**src/rtl/bls_pipe_addsub_if.sv**
```systemverilog
`default_nettype none
// ============================================================================
// Module      : bls_pipe_addsub_if
// Description : Valid/ready operand and result stream bundle for bls_pipe_addsub.
//               The sat field exists only when BLS_SATURATE_EN is defined.
// Revision    : 1.0 - initial release
// ============================================================================
interface bls_pipe_addsub_if #(
  parameter int WIDTH = 16
);
  logic             in_valid;
  logic             in_ready;
  logic [WIDTH-1:0] a;
  logic [WIDTH-1:0] b;
  logic [1:0]       op;
`ifdef BLS_SATURATE_EN
  logic             sat;
`endif
  logic             out_valid;
  logic             out_ready;
  logic [WIDTH-1:0] result;
  logic             borrow;
  logic             ovf;
  logic             neg;
  logic             zero;

`ifdef BLS_SATURATE_EN
  modport master (
    output in_valid, a, b, op, sat, out_ready,
    input  in_ready, out_valid, result, borrow, ovf, neg, zero
  );
  modport slave (
    input  in_valid, a, b, op, sat, out_ready,
    output in_ready, out_valid, result, borrow, ovf, neg, zero
  );
`else
  modport master (
    output in_valid, a, b, op, out_ready,
    input  in_ready, out_valid, result, borrow, ovf, neg, zero
  );
  modport slave (
    input  in_valid, a, b, op, out_ready,
    output in_ready, out_valid, result, borrow, ovf, neg, zero
  );
`endif
endinterface
`default_nettype wire

```
**src/rtl/bls_pipe_addsub.sv**
```systemverilog
`default_nettype none
// ============================================================================
// Module      : bls_pipe_addsub
// Description : 2-stage pipelined two-level lookahead add/subtract with flags
//               and valid/ready flow control. Optional macro: BLS_SATURATE_EN.
// Revision    : 1.0 - initial release
// ============================================================================
module bls_pipe_addsub #(
  parameter int WIDTH = 16,
  parameter int GROUP = 4
) (
  input  wire                    clk,
  input  wire                    rst,
  bls_pipe_addsub_if.slave       bus
);
  // WIDTH must be a multiple of GROUP and at least 4.
  localparam int NG = WIDTH / GROUP;

  logic             stall;

  // Stage 1 next-state
  logic [WIDTH-1:0] x, y, yv;
  logic [WIDTH-1:0] p_d, g_d;
  logic [NG-1:0]    gp_d, gg_d;
  logic             cin_d;
  logic             acc_p, acc_g;

  // Stage 1 registers
  logic             v1_q;
  logic [WIDTH-1:0] p_q, g_q;
  logic [NG-1:0]    gp_q, gg_q;
  logic             cin_q;
  logic [1:0]       op_q;
`ifdef BLS_SATURATE_EN
  logic             sat_q;
`endif

  // Stage 2 next-state
  logic [NG:0]      gc;
  logic [WIDTH:0]   carry;
  logic             c;
  logic [WIDTH-1:0] raw;
  logic             is_sub;
  logic [WIDTH-1:0] res_d;
  logic             borrow_d, ovf_d, neg_d, zero_d;

  // Stage 2 registers
  logic             v2_q;
  logic [WIDTH-1:0] result_q;
  logic             borrow_q, ovf_q, neg_q, zero_q;

  assign stall        = v2_q & ~bus.out_ready;
  assign bus.in_ready = ~stall;

  always_comb begin
    x     = (bus.op == 2'b10) ? bus.b : bus.a;
    y     = (bus.op == 2'b10) ? bus.a : bus.b;
    yv    = (bus.op == 2'b01 || bus.op == 2'b10) ? ~y : y;
    cin_d = (bus.op != 2'b00);
    p_d   = x ^ yv;
    g_d   = x & yv;
  end

  always_comb begin
    gp_d  = '0;
    gg_d  = '0;
    acc_p = 1'b0;
    acc_g = 1'b0;
    for (int k = 0; k < NG; k++) begin
      acc_p = 1'b1;
      acc_g = 1'b0;
      for (int j = 0; j < GROUP; j++) begin
        acc_g = g_d[k*GROUP+j] | (p_d[k*GROUP+j] & acc_g);
        acc_p = acc_p & p_d[k*GROUP+j];
      end
      gp_d[k] = acc_p;
      gg_d[k] = acc_g;
    end
  end

  // Second-level lookahead gives each group its carry-in; bits inside a group
  // then use only their own P/G terms.
  always_comb begin
    gc    = '0;
    gc[0] = cin_q;
    for (int k = 0; k < NG; k++) begin
      gc[k+1] = gg_q[k] | (gp_q[k] & gc[k]);
    end
    carry        = '0;
    carry[WIDTH] = gc[NG];
    c            = 1'b0;
    for (int k = 0; k < NG; k++) begin
      c = gc[k];
      for (int j = 0; j < GROUP; j++) begin
        carry[k*GROUP+j] = c;
        c = g_q[k*GROUP+j] | (p_q[k*GROUP+j] & c);
      end
    end
  end

  always_comb begin
    raw      = p_q ^ carry[WIDTH-1:0];
    is_sub   = (op_q == 2'b01) || (op_q == 2'b10);
    borrow_d = is_sub ? ~carry[WIDTH] : carry[WIDTH];
    ovf_d    = carry[WIDTH-1] ^ carry[WIDTH];
    res_d    = raw;
`ifdef BLS_SATURATE_EN
    if (sat_q && borrow_d) begin
      res_d = is_sub ? '0 : '1;
    end
`endif
    neg_d  = res_d[WIDTH-1];
    zero_d = (res_d == '0);
  end

  // A global stall freezes both stages together.
  always_ff @(posedge clk or posedge rst) begin
    if (rst) begin
      v1_q     <= 1'b0;
      p_q      <= '0;
      g_q      <= '0;
      gp_q     <= '0;
      gg_q     <= '0;
      cin_q    <= 1'b0;
      op_q     <= 2'b00;
`ifdef BLS_SATURATE_EN
      sat_q    <= 1'b0;
`endif
      v2_q     <= 1'b0;
      result_q <= '0;
      borrow_q <= 1'b0;
      ovf_q    <= 1'b0;
      neg_q    <= 1'b0;
      zero_q   <= 1'b0;
    end else if (!stall) begin
      v1_q <= bus.in_valid;
      if (bus.in_valid) begin
        p_q   <= p_d;
        g_q   <= g_d;
        gp_q  <= gp_d;
        gg_q  <= gg_d;
        cin_q <= cin_d;
        op_q  <= bus.op;
`ifdef BLS_SATURATE_EN
        sat_q <= bus.sat;
`endif
      end
      v2_q <= v1_q;
      if (v1_q) begin
        result_q <= res_d;
        borrow_q <= borrow_d;
        ovf_q    <= ovf_d;
        neg_q    <= neg_d;
        zero_q   <= zero_d;
      end
    end
  end

  assign bus.out_valid = v2_q;
  assign bus.result    = result_q;
  assign bus.borrow    = borrow_q;
  assign bus.ovf       = ovf_q;
  assign bus.neg       = neg_q;
  assign bus.zero      = zero_q;

endmodule
`default_nettype wire

```
**src/flat_wrapper.sv**
```systemverilog
// flat-port wrapper written by rule: the top's interface ports become plain ports
module bls_pipe_addsub_flat 
#(
  parameter int WIDTH = 16,
  parameter int GROUP = 4
)
  (clk, rst, bus_in_valid, bus_a, bus_b, bus_op, bus_out_ready, bus_in_ready, bus_out_valid, bus_result, bus_borrow, bus_ovf, bus_neg, bus_zero);
  bls_pipe_addsub_if #(.WIDTH(WIDTH)) bus_i ();
  input  wire clk;
  input  wire rst;
  input wire logic [$bits(bus_i.in_valid)-1:0] bus_in_valid;
  input wire logic [$bits(bus_i.a)-1:0] bus_a;
  input wire logic [$bits(bus_i.b)-1:0] bus_b;
  input wire logic [$bits(bus_i.op)-1:0] bus_op;
  input wire logic [$bits(bus_i.out_ready)-1:0] bus_out_ready;
  output wire logic [$bits(bus_i.in_ready)-1:0] bus_in_ready;
  output wire logic [$bits(bus_i.out_valid)-1:0] bus_out_valid;
  output wire logic [$bits(bus_i.result)-1:0] bus_result;
  output wire logic [$bits(bus_i.borrow)-1:0] bus_borrow;
  output wire logic [$bits(bus_i.ovf)-1:0] bus_ovf;
  output wire logic [$bits(bus_i.neg)-1:0] bus_neg;
  output wire logic [$bits(bus_i.zero)-1:0] bus_zero;
  assign bus_i.in_valid = bus_in_valid;
  assign bus_i.a = bus_a;
  assign bus_i.b = bus_b;
  assign bus_i.op = bus_op;
  assign bus_i.out_ready = bus_out_ready;
  assign bus_in_ready = bus_i.in_ready;
  assign bus_out_valid = bus_i.out_valid;
  assign bus_result = bus_i.result;
  assign bus_borrow = bus_i.borrow;
  assign bus_ovf = bus_i.ovf;
  assign bus_neg = bus_i.neg;
  assign bus_zero = bus_i.zero;
  bls_pipe_addsub #(.WIDTH(WIDTH), .GROUP(GROUP)) u_core (.clk(clk), .rst(rst), .bus(bus_i));
endmodule
```
**config.mk**
```make
export PLATFORM = asap7
export DESIGN_NAME = bls_pipe_addsub_flat
export DESIGN_NICKNAME = d
export VERILOG_FILES = /design/src/rtl/bls_pipe_addsub_if.sv /design/src/rtl/bls_pipe_addsub.sv /design/src/flat_wrapper.sv
export SDC_FILE = /design/constraint.sdc
export NUM_CORES = 1
export LEC_CHECK = 0
export BUFFER_PORTS_ARGS = -buffer_cell BUFx2_ASAP7_75t_R
export CORE_ASPECT_RATIO = 0.7
export CORE_MARGIN = 1.2
export CORE_UTILIZATION = 60
export CORNER = TC
export DETAILED_ROUTE_END_ITERATION = 8
export GPL_ROUTABILITY_DRIVEN = 0
export GPL_TIMING_DRIVEN = 0
export HOLD_SLACK_MARGIN = 8.0
export PLACE_DENSITY = 0.83
export SETUP_SLACK_MARGIN = 50.0
export SKIP_CTS_REPAIR_TIMING = 1
export SLEW_MARGIN = 20
export SYNTH_ARGS = -nofsm -noshare
export SYNTH_HDL_FRONTEND = slang
export SYNTH_SLANG_ARGS = --single-unit
```
**constraint.sdc**
```tcl
# times in ps, capacitances in fF
create_clock -name clk -period 350 [get_ports clk]
set_input_delay 35 -clock clk [delete_from_list [all_inputs] [get_ports clk]]
set_output_delay 35 -clock clk [all_outputs]
set_load 5 [all_outputs]
```
==> flow_metrics.env, run 1 <==
export IMPL_slew_viol_final=0
export IMPL_worst_path_max_fanout=6
export IMPL_synth_flop_cell="DFFASRHQNx1"
export IMPL_cts_path_max_buffers=2
export IMPL_worst_setup_hold_path_clk_slew_ps=18
export IMPL_power_density_cell_area_nw_per_um2=11600
export IMPL_power_leakage_uw=0.0518
export IMPL_power_uw=899
export IMPL_power_frac_seq_pct=34.2
export IMPL_area_growth_synth_to_final_pct=15.7
export IMPL_dr_total_vias=5270
export IMPL_synth_yosys_seq_area_share_pct=33.8
export IMPL_fp_coreArea_um2=109
export IMPL_die_width_um=15.1
export IMPL_root_buffer="BUFx4"
export IMPL_worst_endpoint_arrival_ps=349
export IMPL_power_switching_uw=344
export IMPL_cap_viol_max_count=0
export IMPL_wire_length_of_the_first_global_routing_pass_um=2300
export IMPL_nets=673
export IMPL_die_area_um2=169
export IMPL_grt_setup_unrepaired="yes"
export IMPL_grtUsageTotal_pct=10.6
export IMPL_post_synth_inst_count=505
export IMPL_design_portCount=60
export IMPL_initial_core_util_pct=61.8
export IMPL_timing_worst_setup_path_type="register to register"
export IMPL_drive_above_1_share_pct=39.6
export IMPL_timing_slew_headroom_pct=78.1
export IMPL_power_frac_comb_pct=52.3
export IMPL_hold_violations=0
export IMPL_cpPeakStageDelay_ps=80
export IMPL_ant_nets=0
export IMPL_skew_ps=3.69
export IMPL_drt_pass1_iterations=4
export IMPL_routed_wl_um=1460
export IMPL_synthDominantAreaCellType="DFFASRHQNx1"
export IMPL_share_clk_of_total_power_pct=13.5
export IMPL_synthArstFlopShare_pct=100
export IMPL_cts_sinks=60
export IMPL_achievable_frequency_mhz=3270
export IMPL_placement_cell_area_um2=75.9
export IMPL_globalRouteOverflowTotal=0
export IMPL_finalCoreUtilization_pct=71.6
export IMPL_yosys_warning_count=1
export IMPL_detail_route_iter0_violations=133
export IMPL_num_antenna_cells=0
export IMPL_cts_tree="done"
export IMPL_cellInternalPower_uw=555
export IMPL_die_extent_in_y_um=11.3
export IMPL_crit_path_cell_trace="OA211x2 -> OR3x1 -> AO21x1 -> XNOR2x2 -> AND5x2 -> AO31x2"
export IMPL_min_period_over_period_pct=87.3
export IMPL_tritoncts_num_buffers=9
export IMPL_min_delay_path_class="input port to async pin"
export IMPL_grt_max_degree=25
export IMPL_synth_avg_cell_area_um2=0.133
export IMPL_synth_lib_cells_used_distinct=32
export IMPL_synth_largest_type_area_fraction_pct=33.8
export IMPL_layout_filler_cells=565
export IMPL_crit_slowest_cell="DFFASRHQNx1"
export IMPL_rows=32
export IMPL_place_port_buffers=50
export IMPL_worst_max_slew_pin_slew_ps=70.1
export IMPL_finalSetupViolCount=0
export IMPL_via_count_of_the_first_global_routing_pass=4760
export IMPL_post_drt_wl_per_cell_um=2.09
export IMPL_cell_with_the_most_instances_after_synthesis="INVx1"
export IMPL_irDropWorstVdd_uv=3280
export IMPL_finish_instance_area_um2=77.8
export IMPL_critical_path_required_ps=393
export IMPL_syn_cell_area_um2=67.2
export IMPL_ys_ff_latch=60
export IMPL_dpl_hpwl_um=1160
export IMPL_drcViolationCount=0
export IMPL_final_period_minus_worst_setup_slack_ps=306
export IMPL_worst_setup_path_start_kind="register"
export IMPL_cp_end_kind="register"
export IMPL_synth_top_cells_by_count="INVx1 (64), OA21x2 (61), DFFASRHQNx1 (60), XNOR2x2 (52), AO21x1 (43)"
export IMPL_power_switching_share_pct=38.2
export IMPL_htreeDepth=3
export IMPL_synth_top_cells_by_area="DFFASRHQNx1 (34%), XNOR2x2 (12%), OA21x2 (9.3%), AO21x1 (5.6%), NAND2x1 (5.5%)"
export IMPL_worstSkewPairLatency_ps=61
export IMPL_viasPerCell=7.52
export IMPL_fin_setup_tns_ps=0
export IMPL_result_of_the_run="complete, no violations"
-- flip-flops by register name, indices dropped and copies added, names as in the netlist --
register and flops:
u_core.bus.ovf 1, u_core.gp_q 4, u_core.p_q 16, u_core.op_q 2, u_core.cin_q 1, u_core.g_q 12
u_core.v1_q 1, u_core.gg_q 4, u_core.bus.result 15, u_core.bus.neg 1, u_core.bus.zero 1, u_core.bus.borrow 1
u_core.bus.out_valid 1
-- path summary, 6_finish.rpt --
kind	end	start	slack (ps)	cells after the start
setup reg to reg	u_core.bus.zero	u_core.cin_q	44	6
min in group clk	u_core.gg_q[2]	bus_in_valid	22	3
hold / removal	u_core.g_q[6]	rst	19	4
hold reg to reg	u_core.bus.result[0]	u_core.bus.result[0]	59	1
setup / recovery	u_core.bus.zero	u_core.cin_q	44	6
max in group asynchronous	u_core.p_q[10]	rst	238	6
-- power by group through the flow --
| stage | sequential (uW) | combinational (uW) | clock (uW) |
|---|---|---|---|
| final | 308 | 470 | 121 |
| after global routing | 312 | 489 | 129 |
| after CTS | 308 | 457 | 122 |
| after detailed placement | 313 | 456 | 0 |
| after global placement | 312 | 448 | 0 |
| after floorplan | 307 | 372 | 0 |
-- per-layer routing --
| layer | up-vias | part of all wire, % | global-route usage (%) | wire [um] |
|---|---|---|---|---|
| M4 | 57 | 13 | 3.33 | 195 |
| M1 | 1934 | - | - | - |
| M7 | - | 0 | 0 | 0 |
| M5 | 0 | 2.9 | 2.26 | 42 |
| M3 | 434 | 49 | 21.6 | 719 |
| M2 | 2845 | 35 | 24.5 | 506 |
| M6 | 0 | 0 | 0 | 0 |
-- cell families after synthesis --
family                 synth area share, %
AO/OA/AOI/OAI                         27.2
AND/OR/NAND/NOR                       17.2
buffers and inverters                 7.66
flip-flops                            33.8
XOR/XNOR                              14.1
other                               0.0651
-- layout by cell type, fill, tap and decap left out, drive strengths merged, types with 2 or more instances in the layout --
| cell | count |
|---|---|
| BUF | 105 |
| INV | 64 |
| OA21 | 61 |
| DFFASRHQN | 60 |
| TIEHI | 60 |
| XNOR2 | 53 |
| AO21 | 43 |
| NAND2 | 42 |
| AND3 | 29 |
| OR3 | 18 |
| AO221 | 13 |
| AO22 | 12 |
| AND2 | 10 |
| OAI21 | 10 |
| AOI22 | 8 |
| OA211 | 7 |
| XOR2 | 6 |
| OR4 | 6 |
| AND5 | 6 |
| NOR2 | 5 |
| OA22 | 4 |
| AND4 | 4 |
| AO32 | 3 |
| AOI21 | 3 |
| OR2 | 2 |
-- critical path, delay by kind of cell (launching register included) --
kind	cells	cell delay [ps]
AO/OA/AOI/OAI	3	96
XOR/XNOR	1	35
flip-flops	1	80
AND/OR/NAND/NOR	2	75
-- metrics by stage --
| step | hold WS (ps) | cells | setup WS (ps) |
|---|---|---|---|
| global placement | 58.2 | 678 | 44.7 |
| floorplan | 56.2 | 564 | 55.5 |
| CTS | -15.6 | 693 | 38.0 |
| finish | 18.6 | 701 | 44.5 |
| detailed placement | 52.5 | 680 | 43.5 |
| global route | 17.3 | 701 | 41.6 |
-- area by class of cell --
type / instances / area [um^2] / share of cell area (%)
Buffer: 32 / 2.35 / 3.02
Sequential cell: 60 / 22.7 / 29.2
Timing Repair Buffer: 60 / 4.90 / 6.30
Multi-Input combinational cell: 348 / 39.3 / 50.5
Tie cell: 60 / 2.62 / 3.37
Tap cell: 64 / 1.87 / 2.40
Inverter: 64 / 2.83 / 3.64
Clock buffer: 13 / 1.21 / 1.56
No activity file was read; power rests on OpenSTA's default activity.
==> run 2, diff against run 1 <==
- GPL_TIMING_DRIVEN: 0 -> unset
- MAX_ROUTING_LAYER: unset -> M5
- TNS_END_PERCENT: unset -> 5
==> flow_metrics.env, run 2 (synthesis gave the netlist of run 1 again) <==
export IMPL_result_of_the_run="complete, no violations"
export IMPL_timing_worst_setup_path_type="register to register"
export IMPL_drt_pass1_iterations=4
export IMPL_grtUsageTotal_pct=12.6
export IMPL_final_period_minus_worst_setup_slack_ps=298
export IMPL_power_leakage_uw=0.0519
export IMPL_via_count_of_the_first_global_routing_pass=4560
export IMPL_multi_input_comb_area_um2=39.4
export IMPL_hold_violations=0
export IMPL_htreeDepth=3
export IMPL_worst_endpoint_arrival_ps=342
export IMPL_timing_slew_headroom_pct=57.8
export IMPL_rows=32
export IMPL_critPathMostFrequentCell="AND5x2"
export IMPL_wl_m3_um=662
export IMPL_viasPerCell=7.39
export IMPL_nets=655
export IMPL_drcViolationCount=0
export IMPL_skew_ps=3.24
export IMPL_min_period_over_period_pct=85.1
export IMPL_critical_path_startpoint="u_core.cin_q"
export IMPL_place_ws_ps=45.6
export IMPL_fp_coreArea_um2=109
export IMPL_ant_nets=0
export IMPL_drt_m2_wl_um=491
export IMPL_m4WireLength_um=143
export IMPL_die_extent_in_y_um=11.3
export IMPL_top_register="u_core.p_q"
export IMPL_reg2reg_slack_ps=52
export IMPL_design_portCount=60
export IMPL_timing_rr_start="u_core.cin_q"
export IMPL_fin_setup_tns_ps=0
export IMPL_seqCellArea_um2=22.7
export IMPL_layout_filler_cells=561
export IMPL_cpLargestDelayFamily="compound AO/OA/AOI/OAI gates"
export IMPL_achievable_frequency_mhz=3360
export IMPL_worst_path_max_fanout=4
export IMPL_wire_length_of_the_first_global_routing_pass_um=2140
export IMPL_detail_route_iter0_violations=195
export IMPL_cts_path_max_buffers=2
export IMPL_crit_slowest_cell="DFFASRHQNx1"
export IMPL_globalRouteOverflowTotal=0
export IMPL_min_delay_path_class="input port to register"
export IMPL_cap_viol_max_count=0
export IMPL_place_port_buffers=59
export IMPL_die_area_um2=169
export IMPL_largest_register_ffs=16
export IMPL_cts_sinks=60
export IMPL_crit_path_cell_trace="BUFx3 -> OA211x2 -> AO21x1 -> XNOR2x2 -> AND5x2 -> AND5x2 -> AO31x2"
export IMPL_cpPeakStageDelay_ps=68
export IMPL_final_critical_path_setup_slack_ps=52.1
export IMPL_worstSkewPairLatency_ps=61
export IMPL_critical_path_required_ps=394
export IMPL_grt_setup_unrepaired="yes"
export IMPL_num_antenna_cells=0
export IMPL_dpl_hpwl_um=1020
export IMPL_worst_max_slew_pin_slew_ps=135
export IMPL_cp_end_kind="register"
export IMPL_finalSetupViolCount=0
export IMPL_root_buffer="BUFx4"
export IMPL_worst_setup_path_start_kind="register"
export IMPL_drive_above_1_share_pct=38.0
export IMPL_fin_worst_hold_slack_ps=11.1
export IMPL_routed_wl_um=1340
export IMPL_cts_tree="done"
export IMPL_worst_setup_hold_path_clk_slew_ps=19
export IMPL_die_width_um=15.1
export IMPL_critical_path_buf_inv_count=1
export IMPL_tritoncts_num_buffers=9
export IMPL_area_growth_synth_to_final_pct=15.1
export IMPL_grt_max_degree=63
export IMPL_post_drt_wl_per_cell_um=1.96
export IMPL_initial_core_util_pct=61.8
export IMPL_slew_viol_final=0
export IMPL_power_density_cell_area_nw_per_um2=12000
export IMPL_dr_total_vias=5064
export IMPL_hold_start="bus_op[0]"
export IMPL_most_common_layout_cells="INVx1 (63), BUFx2 (63), OA21x2 (61)"
export IMPL_irDropWorstVdd_uv=3830
run 2: cell types whose count changed in the layout (fill, tap and decap cells not counted):
cell and change:
AND3x1 -1, AND3x4 +1, BUFx10 +2, BUFx12f -1, BUFx16f +1, BUFx2 -24
BUFx3 +3, BUFx6f +1, BUFx8 +2, INVx1 +1, INVx2 -1
run 2: final timing paths:
check,depth (start not counted),to
min reg2reg,1,u_core.bus.result[0]
max in group asynchronous,6,u_core.p_q[12]
max reg2reg,7,u_core.bus.zero
max,7,u_core.bus.zero
min in group asynchronous,4,u_core.g_q[6]
min,2,u_core.op_q[0]
run 2: worst reg2reg max path: cells and delay by family, from the launching register on:
| family | cells | stage delay [ps] |
|---|---|---|
| flip-flops | 1 | 68 |
| XOR/XNOR | 1 | 32 |
| AND/OR/NAND/NOR | 2 | 70 |
| AO/OA/AOI/OAI | 3 | 82 |
| buffers and inverters | 1 | 29 |
run 2: stage by stage:
step | utilization [%] | instance area, um^2 | std cells | total power (uW)
6_report | 71.2 | 77.4 | 685 | 931
5_1_grt | 71.2 | 77.4 | 685 | 963
4_1_cts | 70.4 | 76.5 | 676 | 921
3_5_place_dp | 68.7 | 74.7 | 661 | 760
3_3_place_gp | 68.1 | 74.0 | 659 | 753
2_1_floorplan | - | 69.8 | 564 | 678
run 2: cell type report:
class | instances | share of cell area [%]
Tap cell | 64 | 2.41
Multi-Input combinational cell | 348 | 50.9
Clock buffer | 15 | 2.36
Inverter | 64 | 3.64
Tie cell | 60 | 3.39
Sequential cell | 60 | 29.4
Timing Repair Buffer | 74 | 7.90
run 2: where the power goes:
group	leakage, uW	total (uW)	switching, uW	internal (uW)
logic	0.0388	460	233	227
registers	0.0108	308	42.0	266
clock network	0.00230	163	68.7	94.2
run 2: per-layer routing:
layer	GRT usage [%]	part of all wire, %	vias to the layer above
M4	3.12	11	53
M2	23.0	37	2759
M6	-	0	0
M3	18.7	49	353
M7	-	0	-
M5	2.46	3.3	0
M1	-	-	1899
